--- src/rtl/utopia1_tx_sched.sv ---
//------------------------------------------------------------------------------
// utopia1_tx_sched
//
// Cell-level round-robin scheduler sharing one Utopia level 1 ATM-layer
// transmit port among N_PORTS cell sources. A source raises req once it holds
// a complete 53-byte cell. When the PHY reports cell space (tx_clav) the
// scheduler grants one eligible source, streams that cell byte by byte onto
// the Tx pins and pulses cell_done to the source as the last byte goes out.
//
// Ports:
//   clk        Tx clock, all logic on the rising edge
//   reset_n    asynchronous active-low reset
//   req        per-port "full cell ready" level request
//   port_en    per-port enable mask; a disabled port never wins
//   cell_byte  per-port byte at byte_idx, port p on bits [8p+7:8p]
//   gnt        one-hot grant, held for the whole cell
//   byte_idx   byte index 0..52 being read from the granted port
//   cell_done  one-cycle pulse to the winner with its last byte
//   tx_data    Utopia Tx data
//   tx_soc     Utopia start-of-cell, high with byte 0
//   tx_en_n    Utopia Tx enable, active low
//   tx_clav    PHY cell-available, only looked at between cells
//   cell_cnt   cells sent since reset, wraps silently
//------------------------------------------------------------------------------
`timescale 1ns/1ps

module utopia1_tx_sched #(
    parameter int N_PORTS = 4,
    parameter int CNT_W   = 16
) (
    input  logic                   clk,
    input  logic                   reset_n,
    input  logic [N_PORTS-1:0]     req,
    input  logic [N_PORTS-1:0]     port_en,
    input  logic [8*N_PORTS-1:0]   cell_byte,
    output logic [N_PORTS-1:0]     gnt,
    output logic [5:0]             byte_idx,
    output logic [N_PORTS-1:0]     cell_done,
    output logic [7:0]             tx_data,
    output logic                   tx_soc,
    output logic                   tx_en_n,
    input  logic                   tx_clav,
    output logic [CNT_W-1:0]       cell_cnt
);

    localparam int         IDX_W     = (N_PORTS > 1) ? $clog2(N_PORTS) : 1;
    localparam logic [5:0] LAST_BYTE = 6'd52;

    typedef enum logic {
        IDLE,
        SEND
    } state_t;

    state_t               r_state;
    logic [IDX_W-1:0]     r_rr;
    logic [N_PORTS-1:0]   r_gnt;
    logic [N_PORTS-1:0]   r_cellDone;
    logic [5:0]           r_byteIdx;
    logic [7:0]           r_txData;
    logic                 r_txSoc;
    logic                 r_txEnN;
    logic [CNT_W-1:0]     r_cellCnt;

    logic [N_PORTS-1:0]   w_elig;
    logic                 w_found;
    logic [IDX_W-1:0]     w_winner;
    logic [7:0]           w_byte;

    // Wraps an arbitrary non-negative offset onto a legal port index.
    function automatic logic [IDX_W-1:0] wrapIdx(input int v);
        return IDX_W'(v % N_PORTS);
    endfunction

    assign w_elig = req & port_en;

    // r_rr holds the most recent winner, so searching from r_rr+1 upward gives
    // the port after the last one served first refusal. While a cell is in
    // flight r_rr is also the index of the port being read.
    always_comb begin
        w_found  = 1'b0;
        w_winner = r_rr;
        for (int k = 1; k <= N_PORTS; k++) begin
            if (!w_found && w_elig[wrapIdx(int'(r_rr) + k)]) begin
                w_found  = 1'b1;
                w_winner = wrapIdx(int'(r_rr) + k);
            end
        end
    end

    // Byte lane of the port currently being sent.
    assign w_byte = cell_byte[{r_rr, 3'b000} +: 8];

    // Two-state cell engine. IDLE waits for PHY space plus an eligible request;
    // SEND pushes 53 bytes unconditionally, since Utopia 1 flow control is per
    // cell and clav/req changes mid-cell must not stall or truncate it. Leaving
    // SEND always passes through IDLE, which guarantees an idle clock between
    // cells on the pins.
    always_ff @(posedge clk or negedge reset_n) begin
        if (!reset_n) begin
            r_state    <= IDLE;
            r_rr       <= IDX_W'(N_PORTS - 1);
            r_gnt      <= '0;
            r_cellDone <= '0;
            r_byteIdx  <= '0;
            r_txData   <= 8'h00;
            r_txSoc    <= 1'b0;
            r_txEnN    <= 1'b1;
            r_cellCnt  <= '0;
        end else begin
            r_cellDone <= '0;
            case (r_state)
                IDLE: begin
                    r_txEnN <= 1'b1;
                    r_txSoc <= 1'b0;
                    if (tx_clav && w_found) begin
                        r_gnt     <= {{(N_PORTS-1){1'b0}}, 1'b1} << w_winner;
                        r_byteIdx <= '0;
                        r_rr      <= w_winner;
                        r_state   <= SEND;
                    end
                end
                SEND: begin
                    r_txData <= w_byte;
                    r_txEnN  <= 1'b0;
                    r_txSoc  <= (r_byteIdx == 6'd0);
                    if (r_byteIdx == LAST_BYTE) begin
                        r_cellDone <= r_gnt;
                        r_cellCnt  <= r_cellCnt + CNT_W'(1);
                        r_gnt      <= '0;
                        r_byteIdx  <= '0;
                        r_state    <= IDLE;
                    end else begin
                        r_byteIdx <= r_byteIdx + 6'd1;
                    end
                end
                default: r_state <= IDLE;
            endcase
        end
    end

    assign gnt       = r_gnt;
    assign byte_idx  = r_byteIdx;
    assign cell_done = r_cellDone;
    assign tx_data   = r_txData;
    assign tx_soc    = r_txSoc;
    assign tx_en_n   = r_txEnN;
    assign cell_cnt  = r_cellCnt;

endmodule

--- config.mk ---
export PLATFORM = asap7
export DESIGN_NAME = utopia1_tx_sched
export DESIGN_NICKNAME = d
export VERILOG_FILES = /design/src/rtl/utopia1_tx_sched.sv
export SDC_FILE = /design/constraint.sdc
export NUM_CORES = 1
export LEC_CHECK = 0
export BUFFER_PORTS_ARGS = -buffer_cell BUFx2_ASAP7_75t_R
export CORE_ASPECT_RATIO = 1.1
export CORE_MARGIN = 1
export CORE_UTILIZATION = 40
export CORNER = BC
export DETAILED_ROUTE_END_ITERATION = 8
export PLACE_DENSITY = 0.65
export SYNTH_ARGS = -nofsm -noshare
export SYNTH_HDL_FRONTEND = slang
export SYNTH_SLANG_ARGS = --single-unit
--- constraint.sdc ---
# times in ps, capacitances in fF
create_clock -name clk -period 480 [get_ports clk]
set_input_delay 96 -clock clk [delete_from_list [all_inputs] [get_ports clk]]
set_output_delay 96 -clock clk [all_outputs]
set_load 5 [all_outputs]
==> results of run 1 <==
-- placed cells by master (no fill, tap or decap) --
cell type / count
OA211x2: 17
OR5x1: 2
AND3x1: 4
AO22x1: 9
OAI21x1: 14
XNOR2x2: 6
OA21x2: 6
AOI221x1: 1
BUFx2: 87
OR4x2: 5
OR2x2: 6
AO21x1: 7
TIEHIx1: 43
OR3x1: 12
BUFx12: 1
DFFASRHQNx1: 43
XNOR2x1: 8
AND2x2: 7
INVx4: 2
AO32x1: 2
NOR2x1: 6
AO221x1: 2
NAND2x1: 20
NAND3x1: 2
AND4x1: 1
OR4x1: 4
OR3x2: 2
INVx1: 61
AOI211x1: 1
AOI21x1: 1
-- sequential cells by signal, summed over array words and instances, names as in the netlist --
name,cells
tx_soc,1
cell_done,4
tx_en_n,1
tx_data,8
cell_cnt,16
byte_idx,6
r_rr,2
r_state,1
gnt,4
-- through the flow --
stage | cells | worst slack (ps) | cell area, sq um
floorplan | 303 | 286 | 37.7
global placement | 446 | 240 | 45.0
detailed placement | 446 | 237 | 45.0
CTS | 454 | 233 | 45.8
global route | 454 | 226 | 45.8
finish | 454 | 235 | 45.8
-- kinds of logic after synthesis --
logic type	count (synthesis)	share of synthesized area, %
other	1	0.122
and+or+nand+nor	71	18.6
xor gates and xnor gates	14	6.58
AOI/OAI and AO/OA	60	19.6
buffers and inverters	72	9.74
DFF	43	45.4
-- worst max path at each step --
stage | from | depth (start not counted) | to | slack [ps]
floorplan | req[2] | 4 | byte_idx[2]$_DFFE_PN0P_ | 286
global placement | r_state$_DFF_PN0_ | 4 | gnt[3]$_DFFE_PN0P_ | 240
detailed placement | r_state$_DFF_PN0_ | 4 | gnt[3]$_DFFE_PN0P_ | 237
CTS | r_state$_DFF_PN0_ | 4 | byte_idx[2]$_DFFE_PN0P_ | 233
global route | r_rr[1]$_DFFE_PN1P_ | 4 | gnt[1]$_DFFE_PN0P_ | 226
finish | byte_idx[0]$_DFFE_PN0P_ | 2 | byte_idx[0] | 235
-- routing by layer --
metal / vias up / GRT usage (%)
M1: 1039 / -
M3: 169 / 12.1
M2: 1370 / 13.2
M6: 0 / 0
M7: - / 0
M4: 24 / 4.07
M5: 0 / 2.23
-- where the power goes --
part	internal, mW	total [mW]	switching (mW)
clock	0.0312	0.0781	0.0469
combinational	0.111	0.237	0.126
sequential	0.148	0.197	0.0495
-- layout make-up --
cell class              instances  area share, %
clock buffers                   6           1.31
clock inverters                 2          0.382
inverters                      61           5.83
multi-input cells             145           35.1
flip-flops and latches         43           35.6
well taps                      72           4.59
tie cells                      43           4.11
repair buffers                 82           13.1
==> metrics.txt, run 1 <==
# TYPE chip_impl_metric gauge
chip_impl_metric{name="totalWireLength",unit="um"} 663
chip_impl_metric{name="grt_pass1_wl",unit="um"} 1110
chip_impl_metric{name="slew_violations",unit=""} 0
chip_impl_metric{name="whs",unit="ps"} 37.1
chip_impl_info{name="worst_path_dominant_cell_family",value="flip-flops"} 1
chip_impl_info{name="topRoutingLayerUsed",value="M5"} 1
chip_impl_metric{name="cts_htree_levels",unit=""} 2
chip_impl_metric{name="clock_path_buffers",unit=""} 2
chip_impl_metric{name="netlist_area",unit="sq um"} 35.9
chip_impl_metric{name="crit_arrival",unit="ps"} 149
chip_impl_metric{name="yosys.area.top_type_share",unit="%"} 45.4
chip_impl_metric{name="drive_above_1_share",unit="%"} 36.4
chip_impl_metric{name="cts_setup_buffers",unit=""} 0
chip_impl_metric{name="detail_route.iter0.violations",unit=""} 77
chip_impl_info{name="cp-start-kind",value="flop"} 1
chip_impl_metric{name="rows",unit=""} 36
chip_impl_metric{name="synth.distinct_cells",unit=""} 29
chip_impl_metric{name="fillerInstances",unit=""} 510
chip_impl_metric{name="worstRegToRegCells",unit=""} 4
chip_impl_info{name="cp_slowest_cell",value="DFFASRHQNx1"} 1
chip_impl_metric{name="power_leakage",unit="nW"} 21.4
chip_impl_info{name="worst_hold_path_type",value="flop to flop"} 1
chip_impl_info{name="tritoncts",value="done"} 1
chip_impl_metric{name="area_growth_syn_to_layout",unit="%"} 27.4
chip_impl_metric{name="drt_drc_violations_left",unit=""} 0
chip_impl_info{name="rsz0062_at_grt",value="no"} 1
chip_impl_metric{name="ff2ff_setup_slack",unit="ps"} 238
chip_impl_metric{name="critPathBufInv",unit=""} 2
chip_impl_info{name="run_status",value="finished clean"} 1
chip_impl_metric{name="syn_inst",unit=""} 261
chip_impl_info{name="min_from",value="gnt[1]$_DFFE_PN0P_"} 1
chip_impl_metric{name="seqCellArea",unit="sq um"} 16.3
chip_impl_metric{name="asyncSetResetFlopFracSynth",unit="%"} 100
chip_impl_metric{name="cp_data_required_time",unit="ps"} 384
chip_impl_metric{name="final-setup-viol-count",unit=""} 0
chip_impl_metric{name="number_of_global_route_vias_before_repair",unit=""} 2536
chip_impl_metric{name="detailedRoute.firstPassIterationCount",unit=""} 3
chip_impl_info{name="cts.root.buffer_cell",value="BUFx2"} 1
chip_impl_metric{name="cts_hold_repair.buffers",unit=""} 0
chip_impl_metric{name="cts_inserted_buffers",unit=""} 5
chip_impl_metric{name="dp_hpwl",unit="um"} 534
chip_impl_metric{name="wl_m3",unit="um"} 296
chip_impl_metric{name="min_path_cells",unit=""} 1
chip_impl_metric{name="power-per-cell-area",unit="nW/um^2"} 11200
chip_impl_metric{name="routabilityCongestion",unit=""} 0.524
chip_impl_metric{name="design_power_total",unit="mW"} 0.512
chip_impl_metric{name="layout_min_cycle_time",unit="ps"} 245
chip_impl_metric{name="via_per_inst",unit=""} 5.73
chip_impl_metric{name="sequential_element_share_of_the_synthesized_area",unit="%"} 45.4
chip_impl_metric{name="share_of_the_clock_period_used_by_the_worst_path",unit="%"} 51.0
chip_impl_metric{name="initial_core_util",unit="%"} 41.2
chip_impl_metric{name="path_max_fanout",unit=""} 6
chip_impl_metric{name="routed-via-count",unit=""} 2602
chip_impl_metric{name="cts_resized",unit=""} 0
chip_impl_info{name="netlist.top_cell.by_area",value="DFFASRHQNx1"} 1
chip_impl_info{name="crit_path_end_kind",value="output port"} 1
chip_impl_metric{name="clock-skew-final",unit="ps"} 4.05
chip_impl_metric{name="ys_warn_count",unit=""} 1
chip_impl_metric{name="die_x",unit="um"} 11.0
chip_impl_metric{name="multi_input_combinational_cell_area",unit="sq um"} 16.1
chip_impl_metric{name="diodes",unit=""} 0
chip_impl_info{name="synth.most_common_cell",value="INVx1"} 1
chip_impl_metric{name="wl_per_cell",unit="um"} 1.46
chip_impl_info{name="synth.top_cells.by_area",value="DFFASRHQNx1 (45%), INVx1 (7.4%), OA211x2 (5.5%)"} 1
chip_impl_metric{name="chip_height",unit="um"} 11.9
chip_impl_metric{name="clk_pin_slew",unit="ps"} 30
chip_impl_metric{name="syn_area_per_cell",unit="sq um"} 0.138
chip_impl_metric{name="detail_route.wirelength.m2",unit="um"} 245
chip_impl_metric{name="design.final.nets",unit=""} 424
chip_impl_metric{name="top_level_ports",unit=""} 83
chip_impl_info{name="path_class",value="flop to output port"} 1
chip_impl_metric{name="detailroute.wirelength.m4",unit="um"} 98
chip_impl_metric{name="gr-usage-all-layers",unit="%"} 6.39
chip_impl_info{name="rr_startpoint",value="r_state$_DFF_PN0_"} 1
chip_impl_metric{name="postRouteAntennaNets",unit=""} 0
chip_impl_info{name="list_of_most_frequent_post_synthesis_cells",value="INVx1 (61), DFFASRHQNx1 (43), NAND2x1 (20)"} 1
chip_impl_metric{name="clkLatencyLatePin",unit="ps"} 41
chip_impl_metric{name="cap_violations",unit=""} 0
chip_impl_info{name="r2r_end",value="gnt[2]$_DFFE_PN0P_"} 1
chip_impl_metric{name="timing.slew.headroom",unit="%"} 35.2
chip_impl_metric{name="peakVddDrop",unit="V"} 0.00239
chip_impl_metric{name="grt_start_max_net_pins",unit=""} 44
chip_impl_metric{name="numClockSinks",unit=""} 43
chip_impl_metric{name="ys_ff_latch",unit=""} 43
chip_impl_metric{name="grt_remaining_overflow",unit=""} 0
chip_impl_info{name="timing.hold.worst_endpoint",value="cell_done[1]$_DFF_PN0_"} 1
chip_impl_metric{name="worstMarginPinSlew",unit="ps"} 207
chip_impl_info{name="synth_flop_cell",value="DFFASRHQNx1"} 1
chip_impl_metric{name="core_utilization_of_the_finished_layout",unit="%"} 52.5
chip_impl_metric{name="timing.critical_path.slowest_cell_delay",unit="ps"} 60
chip_impl_metric{name="dieArea",unit="sq um"} 132
chip_impl_metric{name="timing.fmax",unit="MHz"} 4080
chip_impl_metric{name="report.final.hold_viol_count",unit=""} 0
chip_impl_info{name="cp_cell_sequence",value="INVx1 -> BUFx2"} 1
chip_impl_metric{name="portbufs",unit=""} 82
chip_impl_metric{name="fp.coreArea",unit="sq um"} 87.1
chip_impl_metric{name="fin_setup_tns",unit="ps"} 0
Note: power is estimated with default switching activity, not from simulation.
==> run 2, diff against run 1 <==
Settings changed: ABC_AREA set to 1, PLACE_DENSITY 0.65 to 0.66.
Clock period 480 ps to 200 ps, I/O delays scaled along.
==> metrics.txt, run 2 <==
# TYPE chip_impl_metric gauge
chip_impl_metric{name="routabilityCongestion",unit=""} 0.506
chip_impl_info{name="worst_path_dominant_cell_family",value="flip-flops"} 1
chip_impl_metric{name="synth_compound_area_share",unit="%"} 26.6
chip_impl_metric{name="sequential_element_share_of_the_synthesized_area",unit="%"} 39.4
chip_impl_metric{name="netlist_area",unit="sq um"} 41.4
chip_impl_metric{name="timing.fmax",unit="MHz"} 4860
chip_impl_metric{name="grt_start_max_net_pins",unit=""} 29
chip_impl_metric{name="chip_height",unit="um"} 12.7
chip_impl_info{name="path_class",value="flop to flop"} 1
chip_impl_metric{name="diodes",unit=""} 0
chip_impl_info{name="cp_cell_sequence",value="BUFx3 -> XNOR2x2 -> INVx3 -> OAI21x1 -> NAND2x2 -> BUFx3 -> NAND2x1 -> NOR2x1 -> OAI21x1 -> OAI21x1"} 1
chip_impl_metric{name="m4_usage",unit="%"} 2.25
chip_impl_metric{name="top_level_ports",unit=""} 83
chip_impl_metric{name="clkLatencyLatePin",unit="ps"} 44
chip_impl_metric{name="worstRegToRegCells",unit=""} 10
chip_impl_metric{name="multi_input_combinational_cell_area",unit="sq um"} 21.9
chip_impl_metric{name="cp_data_required_time",unit="ps"} 231
chip_impl_metric{name="clock-skew-final",unit="ps"} 5.25
chip_impl_metric{name="synth-adder-area-share",unit="%"} 0
chip_impl_metric{name="synth.distinct_cells",unit=""} 27
chip_impl_metric{name="net_sw_power",unit="mW"} 0.256
chip_impl_info{name="cp_common_cell",value="OAI21x1"} 1
chip_impl_metric{name="use_m3",unit="%"} 15.0
chip_impl_metric{name="peakVddDrop",unit="V"} 0.00383
chip_impl_metric{name="initial_core_util",unit="%"} 40.7
chip_impl_metric{name="fillerInstances",unit=""} 603
chip_impl_metric{name="crit_arrival",unit="ps"} 237
chip_impl_metric{name="design.final.nets",unit=""} 521
chip_impl_metric{name="timing.critical_path.slowest_cell_delay",unit="ps"} 53
chip_impl_metric{name="yosys.area.top_type_share",unit="%"} 39.4
chip_impl_metric{name="path_max_fanout",unit=""} 3
chip_impl_metric{name="syn_inst",unit=""} 314
chip_impl_info{name="cts.root.buffer_cell",value="BUFx2"} 1
chip_impl_info{name="gr-max-usage-layer",value="M3"} 1
chip_impl_metric{name="drive_above_1_share",unit="%"} 44.9
chip_impl_metric{name="numClockSinks",unit=""} 43
chip_impl_metric{name="grt_remaining_overflow",unit=""} 0
chip_impl_metric{name="cts_htree_levels",unit=""} 2
chip_impl_metric{name="syn_area_per_cell",unit="sq um"} 0.132
chip_impl_metric{name="via_per_inst",unit=""} 5.73
chip_impl_metric{name="detailed_place.area",unit="sq um"} 53.7
chip_impl_metric{name="detail_route.iter0.violations",unit=""} 33
chip_impl_metric{name="routed-via-count",unit=""} 3190
chip_impl_info{name="cp-start-kind",value="flop"} 1
chip_impl_metric{name="share_clk_of_total_power",unit="%"} 26.3
chip_impl_metric{name="power.sequential.fraction",unit="%"} 36.3
chip_impl_info{name="run_status",value="finished with violations"} 1
chip_impl_metric{name="ys_ff_latch",unit=""} 43
chip_impl_metric{name="rows",unit=""} 39
chip_impl_info{name="rsz0062_at_grt",value="yes"} 1
chip_impl_metric{name="cts_inserted_buffers",unit=""} 5
chip_impl_info{name="most_common_cell_after_layout_fill_and_taps_aside",value="BUFx2"} 1
chip_impl_info{name="synth_comb_area_leader",value="compound AO/OA/AOI/OAI gates"} 1
chip_impl_metric{name="synth-simple-area-share",unit="%"} 18.8
chip_impl_metric{name="ys_warn_count",unit=""} 1
chip_impl_metric{name="fp.coreArea",unit="sq um"} 102
chip_impl_info{name="violations",value="setup timing"} 1
chip_impl_metric{name="wl_per_cell",unit="um"} 1.52
chip_impl_metric{name="asyncSetResetFlopFracSynth",unit="%"} 100
chip_impl_metric{name="cap_violations",unit=""} 0
chip_impl_metric{name="worstMarginPinSlew",unit="ps"} 110
chip_impl_metric{name="dp_hpwl",unit="um"} 707
chip_impl_metric{name="totalWireLength",unit="um"} 846
chip_impl_metric{name="portbufs",unit=""} 82
chip_impl_metric{name="report.final.hold_viol_count",unit=""} 0
chip_impl_metric{name="timing.slew.headroom",unit="%"} 65.7
chip_impl_metric{name="largest_register_ffs",unit=""} 16
chip_impl_metric{name="finish.instance_area",unit="sq um"} 55.4
chip_impl_metric{name="detailedRoute.firstPassIterationCount",unit=""} 2
chip_impl_metric{name="clock_path_buffers",unit=""} 2
chip_impl_info{name="synth.top_cells.by_area",value="DFFASRHQNx1 (39%), OA21x2 (9.9%), NOR2x1 (7.2%)"} 1
chip_impl_metric{name="slew_violations",unit=""} 0
chip_impl_info{name="synth_flop_cell",value="DFFASRHQNx1"} 1
chip_impl_info{name="netlist.top_cell.by_area",value="DFFASRHQNx1"} 1
chip_impl_metric{name="yosys.area_share.xor_xnor",unit="%"} 6.97
chip_impl_metric{name="grt_pass1_wl",unit="um"} 1360
chip_impl_info{name="list_of_most_frequent_post_synthesis_cells",value="INVx1 (46), DFFASRHQNx1 (43), OA21x2 (40)"} 1
chip_impl_metric{name="power-per-cell-area",unit="nW/um^2"} 11500
chip_impl_metric{name="internal-power",unit="mW"} 0.382
chip_impl_metric{name="switching_share",unit="%"} 40.0
chip_impl_metric{name="gr-usage-all-layers",unit="%"} 7.05
chip_impl_metric{name="share_of_the_clock_period_used_by_the_worst_path",unit="%"} 103
chip_impl_metric{name="dieArea",unit="sq um"} 148
chip_impl_metric{name="layout_min_cycle_time",unit="ps"} 206
chip_impl_metric{name="cts_hold_repair.buffers",unit=""} 0
chip_impl_metric{name="die_x",unit="um"} 11.7
chip_impl_metric{name="clk_pin_slew",unit="ps"} 35
chip_impl_metric{name="power_leakage",unit="nW"} 30.8
chip_impl_metric{name="worstSetupPathDepth",unit=""} 10
chip_impl_metric{name="p_comb_share",unit="%"} 37.3
chip_impl_metric{name="critPathBufInv",unit=""} 3
chip_impl_info{name="synth.most_common_cell",value="INVx1"} 1
chip_impl_metric{name="seqCellArea",unit="sq um"} 16.3
chip_impl_metric{name="final-setup-viol-count",unit=""} 8
chip_impl_info{name="worst_hold_path_type",value="primary input to asynchronous set/reset pin"} 1
chip_impl_metric{name="drt_drc_violations_left",unit=""} 0
chip_impl_metric{name="post_layout_worst_setup_margin",unit="ps"} -5.75
chip_impl_info{name="layout_common_cells",value="BUFx2 (87), INVx1 (44), DFFASRHQNx1 (43), TIEHIx1 (43), BUFx3 (43)"} 1
chip_impl_info{name="cp_slowest_cell",value="DFFASRHQNx1"} 1
chip_impl_metric{name="grt_util_m2",unit="%"} 13.7
chip_impl_metric{name="postRouteAntennaNets",unit=""} 0
chip_impl_metric{name="detailedPlace.worstSlack",unit="ps"} -11.2
chip_impl_metric{name="area_growth_syn_to_layout",unit="%"} 33.9
chip_impl_info{name="crit_path_end_kind",value="flop"} 1
chip_impl_metric{name="number_of_global_route_vias_before_repair",unit=""} 3075
chip_impl_info{name="tritoncts",value="done"} 1
-- run 2: power by group through the flow --
| stage | registers [mW] | logic [mW] | clock network (mW) |
|---|---|---|---|
| global placement | 0.239 | 0.228 | 0 |
| CTS | 0.232 | 0.237 | 0.171 |
| floorplan | 0.239 | 0.162 | 0 |
| global route | 0.232 | 0.249 | 0.180 |
| finish | 0.232 | 0.238 | 0.168 |
| detailed placement | 0.239 | 0.230 | 0 |
-- run 2: per-layer routing --
metal	routed length (um)	vias to the layer above	share of wire, %
M7	0	-	0
M6	0	0	0
M5	57	0	6.7
M4	56	73	6.6
M3	449	144	53
M2	283	1682	33
M1	-	1291	-
-- run 2: layout make-up --
type,count,area share [%]
Tie cell,43,3.39
Inverter,52,4.37
Clock buffer,5,0.658
Sequential cell,43,29.4
Tap cell,78,4.10
Timing Repair Buffer,127,18.1
Clock inverter,3,0.500
Multi-Input combinational cell,206,39.5
-- run 2: metrics by stage --
stage / std cells / hold slack (ps) / TNS, ps / total power [mW] / util [%]
2_1_floorplan: 356 / 14.2 / -10.0 / 0.401 / -
5_1_grt: 557 / 8.06 / -112 / 0.662 / 54.5
4_1_cts: 551 / 8.69 / -31.9 / 0.639 / 53.8
6_report: 557 / 7.75 / -33.7 / 0.638 / 54.5
3_3_place_gp: 539 / 43.7 / -48.0 / 0.467 / 52.8
3_5_place_dp: 539 / 44.5 / -87.7 / 0.469 / 52.8
-- run 2: path summary, 6_finish.rpt --
path	to	slack (ps)	startpoint
max reg2reg	gnt[2]$_DFFE_PN0P_	-6	r_rr[0]$_DFFE_PN1P_
max	gnt[2]$_DFFE_PN0P_	-6	r_rr[0]$_DFFE_PN1P_
min	gnt[2]$_DFFE_PN0P_	8	reset_n
max in group asynchronous	tx_data[4]$_DFFE_PN0P_	140	reset_n
min in group clk	r_rr[0]$_DFFE_PN1P_	24	tx_clav
min reg2reg	cell_cnt[15]$_DFFE_PN0P_	45	cell_cnt[15]$_DFFE_PN0P_
-- run 2: cell families (layout without fill, tap and decap cells) --
family | count (synthesis) | after routing
AO/OA/AOI/OAI | 105 | 105
AND/OR/NAND/NOR | 83 | 83
buffers and inverters | 64 | 187
flip-flops | 43 | 43
XOR/XNOR | 18 | 18
other | 1 | 43
-- run 2: what timing repair did --
item | CTS | global route
endpoints found under the hold margin | 0 | 0
resized for setup | 1 | 4
endpoints found under the setup margin | 11 | 15
pin swaps | 11 | 5
gates cloned | 0 | 0
setup buffers | 4 | 6
==> run 3, diff against run 2 <==
Settings changed: CTS_BUF_LIST set to BUFx16f_ASAP7_75t_R, PLACE_DENSITY 0.66 to not set.
Clock period 200 ps to 220 ps, I/O delays scaled along.
==> metrics.txt, run 3 (synthesis gave the netlist of run 2 again) <==
# TYPE chip_impl_metric gauge
chip_impl_metric{name="diodes",unit=""} 0
chip_impl_metric{name="clock-skew-final",unit="ps"} 2.27
chip_impl_metric{name="detailedRoute.firstPassIterationCount",unit=""} 3
chip_impl_metric{name="wl_per_cell",unit="um"} 1.52
chip_impl_metric{name="internal-power",unit="mW"} 0.507
chip_impl_metric{name="numClockSinks",unit=""} 43
chip_impl_info{name="run_status",value="finished clean"} 1
chip_impl_metric{name="share_of_the_clock_period_used_by_the_worst_path",unit="%"} 95.6
chip_impl_metric{name="clock_path_buffers",unit=""} 2
chip_impl_metric{name="layout_min_cycle_time",unit="ps"} 210
chip_impl_metric{name="rows",unit=""} 39
chip_impl_info{name="tritoncts",value="done"} 1
chip_impl_metric{name="postRouteAntennaNets",unit=""} 0
chip_impl_metric{name="path_max_fanout",unit=""} 15
chip_impl_metric{name="drive_above_1_share",unit="%"} 40.7
chip_impl_metric{name="top_level_ports",unit=""} 83
chip_impl_metric{name="design.final.nets",unit=""} 495
chip_impl_metric{name="initial_core_util",unit="%"} 40.7
chip_impl_metric{name="report.final.hold_viol_count",unit=""} 0
chip_impl_info{name="cp-start-kind",value="flop"} 1
chip_impl_metric{name="via_per_inst",unit=""} 5.87
chip_impl_metric{name="cts_htree_levels",unit=""} 2
chip_impl_metric{name="dp_hpwl",unit="um"} 667
chip_impl_metric{name="grt_pass1_wl",unit="um"} 1330
chip_impl_metric{name="crit_arrival",unit="ps"} 228
chip_impl_metric{name="final-setup-viol-count",unit=""} 0
chip_impl_metric{name="cts_inserted_buffers",unit=""} 5
chip_impl_metric{name="wl_m3",unit="um"} 420
chip_impl_metric{name="drt_drc_violations_left",unit=""} 0
chip_impl_metric{name="slew_violations",unit=""} 0
chip_impl_metric{name="dieArea",unit="sq um"} 148
chip_impl_metric{name="design_power_total",unit="mW"} 0.738
chip_impl_info{name="layout_common_cells",value="BUFx2 (82), INVx1 (45), DFFASRHQNx1 (43), TIEHIx1 (43), OA21x2 (40)"} 1
chip_impl_metric{name="die_x",unit="um"} 11.7
chip_impl_metric{name="gr-usage-all-layers",unit="%"} 6.81
chip_impl_metric{name="power-per-cell-area",unit="nW/um^2"} 13600
chip_impl_metric{name="number_of_global_route_vias_before_repair",unit=""} 3156
chip_impl_metric{name="power_leakage",unit="nW"} 29.1
chip_impl_metric{name="clkLatencyLatePin",unit="ps"} 32
chip_impl_metric{name="core_utilization_of_the_finished_layout",unit="%"} 53.2
chip_impl_metric{name="ff2ff_setup_slack",unit="ps"} 10
chip_impl_metric{name="routed-via-count",unit=""} 3109
chip_impl_metric{name="cp_data_required_time",unit="ps"} 238
chip_impl_metric{name="timing.fmax",unit="MHz"} 4750
chip_impl_metric{name="area_growth_syn_to_layout",unit="%"} 30.7
chip_impl_metric{name="detailroute.wirelength.m4",unit="um"} 43
chip_impl_metric{name="fp.coreArea",unit="sq um"} 102
chip_impl_metric{name="clk_pin_slew",unit="ps"} 9
chip_impl_info{name="path_class",value="flop to flop"} 1
chip_impl_metric{name="routabilityCongestion",unit=""} 0.507
chip_impl_metric{name="fin_setup_tns",unit="ps"} 0
chip_impl_metric{name="grt_start_max_net_pins",unit=""} 24
chip_impl_info{name="rsz0062_at_grt",value="no"} 1
chip_impl_metric{name="chip_height",unit="um"} 12.7
chip_impl_metric{name="totalWireLength",unit="um"} 808
chip_impl_metric{name="whs",unit="ps"} 21.9
chip_impl_metric{name="cap_violations",unit=""} 0
chip_impl_metric{name="detail_route.iter0.violations",unit=""} 63
chip_impl_info{name="most_common_cell_after_layout_fill_and_taps_aside",value="BUFx2"} 1
chip_impl_metric{name="switching_share",unit="%"} 31.3
chip_impl_metric{name="largest_register_ffs",unit=""} 16
chip_impl_metric{name="p_comb_share",unit="%"} 27.2
chip_impl_metric{name="portbufs",unit=""} 82
chip_impl_metric{name="peakVddDrop",unit="V"} 0.00452
chip_impl_info{name="crit_path_end_kind",value="flop"} 1
chip_impl_info{name="cts.root.buffer_cell",value="BUFx16f"} 1
chip_impl_info{name="worst_hold_path_type",value="primary input to asynchronous set/reset pin"} 1
chip_impl_metric{name="share_clk_of_total_power",unit="%"} 43.9
chip_impl_metric{name="net_sw_power",unit="mW"} 0.231
chip_impl_metric{name="grt_remaining_overflow",unit=""} 0
chip_impl_metric{name="timing.slew.headroom",unit="%"} 76.6
chip_impl_metric{name="worstMarginPinSlew",unit="ps"} 74.7
chip_impl_metric{name="detail_route.wirelength.m2",unit="um"} 281
chip_impl_metric{name="power.sequential.fraction",unit="%"} 28.9
==> run 3: cell types whose count changed in the layout (fill, tap and decap cells not counted) <==
cell,change
NAND2x2,-2
NOR2x1,+1
NOR2x2,-1
BUFx3,-27
INVx1,+1
INVx4,-2
INVx2,+1
BUFx6f,+1
BUFx2,-5
NAND2x1,+2
BUFx16f,+5
INVx5,-1
==> run 3: routing by layer <==
layer	GRT usage, %	vias up	share of wire [%]
M1	-	1238	-
M2	13.4	1658	35
M3	14.4	136	52
M4	1.77	75	5.3
M5	3.75	2	7.7
M6	0	0	0
M7	0	-	0
==> run 3: area by class of cell <==
cell class / count / area, sq um
clock buffer: 5 / 1.60
clock inverter: 2 / 0.117
fill: 594 / 47.7
inverter: 52 / 2.41
multi-input combinational: 206 / 21.7
sequential: 43 / 16.3
tap: 78 / 2.27
tie: 43 / 1.88
timing repair buffer: 101 / 7.81
==> run 3: worst paths after layout <==
kind / startpoint / endpoint / depth (start not counted)
worst max-delay path: r_rr[0]$_DFFE_PN1P_ / gnt[3]$_DFFE_PN0P_ / 10
worst max register to register: r_rr[0]$_DFFE_PN1P_ / gnt[3]$_DFFE_PN0P_ / 10
worst min-delay path: reset_n / byte_idx[2]$_DFFE_PN0P_ / 1
max in group asynchronous: reset_n / cell_cnt[6]$_DFFE_PN0P_ / 2
worst min register to register: cell_cnt[15]$_DFFE_PN0P_ / cell_cnt[15]$_DFFE_PN0P_ / 1
min in group clk: tx_clav / byte_idx[3]$_DFFE_PN0P_ / 3
==> run 3: per-stage QoR <==
step           setup slack [ps]  area, sq um  std cells
3_3_place_gp               10.3         51.8        517
6_report                   9.66         54.1        530
2_1_floorplan              16.4         43.2        356
4_1_cts                    8.19         53.5        524
5_1_grt                    1.51         54.1        530
3_5_place_dp               8.88         51.8        517
==> run 3: repair_timing <==
| item | CTS | global route |
|---|---|---|
| hold endpoints to repair | 0 | 0 |
| setup buffers | 0 | 6 |
| gates resized for setup | 0 | 1 |
| endpoints found under the setup margin | 0 | 4 |
| hold buffers | 0 | 0 |
==> run 3: power groups by stage <==
stage                     registers (mW)  clock network, mW  logic, mW
after CTS                          0.213              0.328      0.195
final                              0.213              0.324      0.200
after floorplan                    0.217                  0      0.147
after global routing               0.213              0.336      0.211
after global placement             0.217                  0      0.195
after detailed placement           0.217                  0      0.195
==> run 3: worst max-delay path, stage by stage, from the launching register on <==
cell and delay [ps]:
DFFASRHQNx1 41, BUFx6f 20, XNOR2x2 31, INVx3 10, OAI21x1 11, NAND2x2 13
INVx3 11, NOR2x2 14, NAND2x1 12, OAI21x1 16, OAI21x1 12
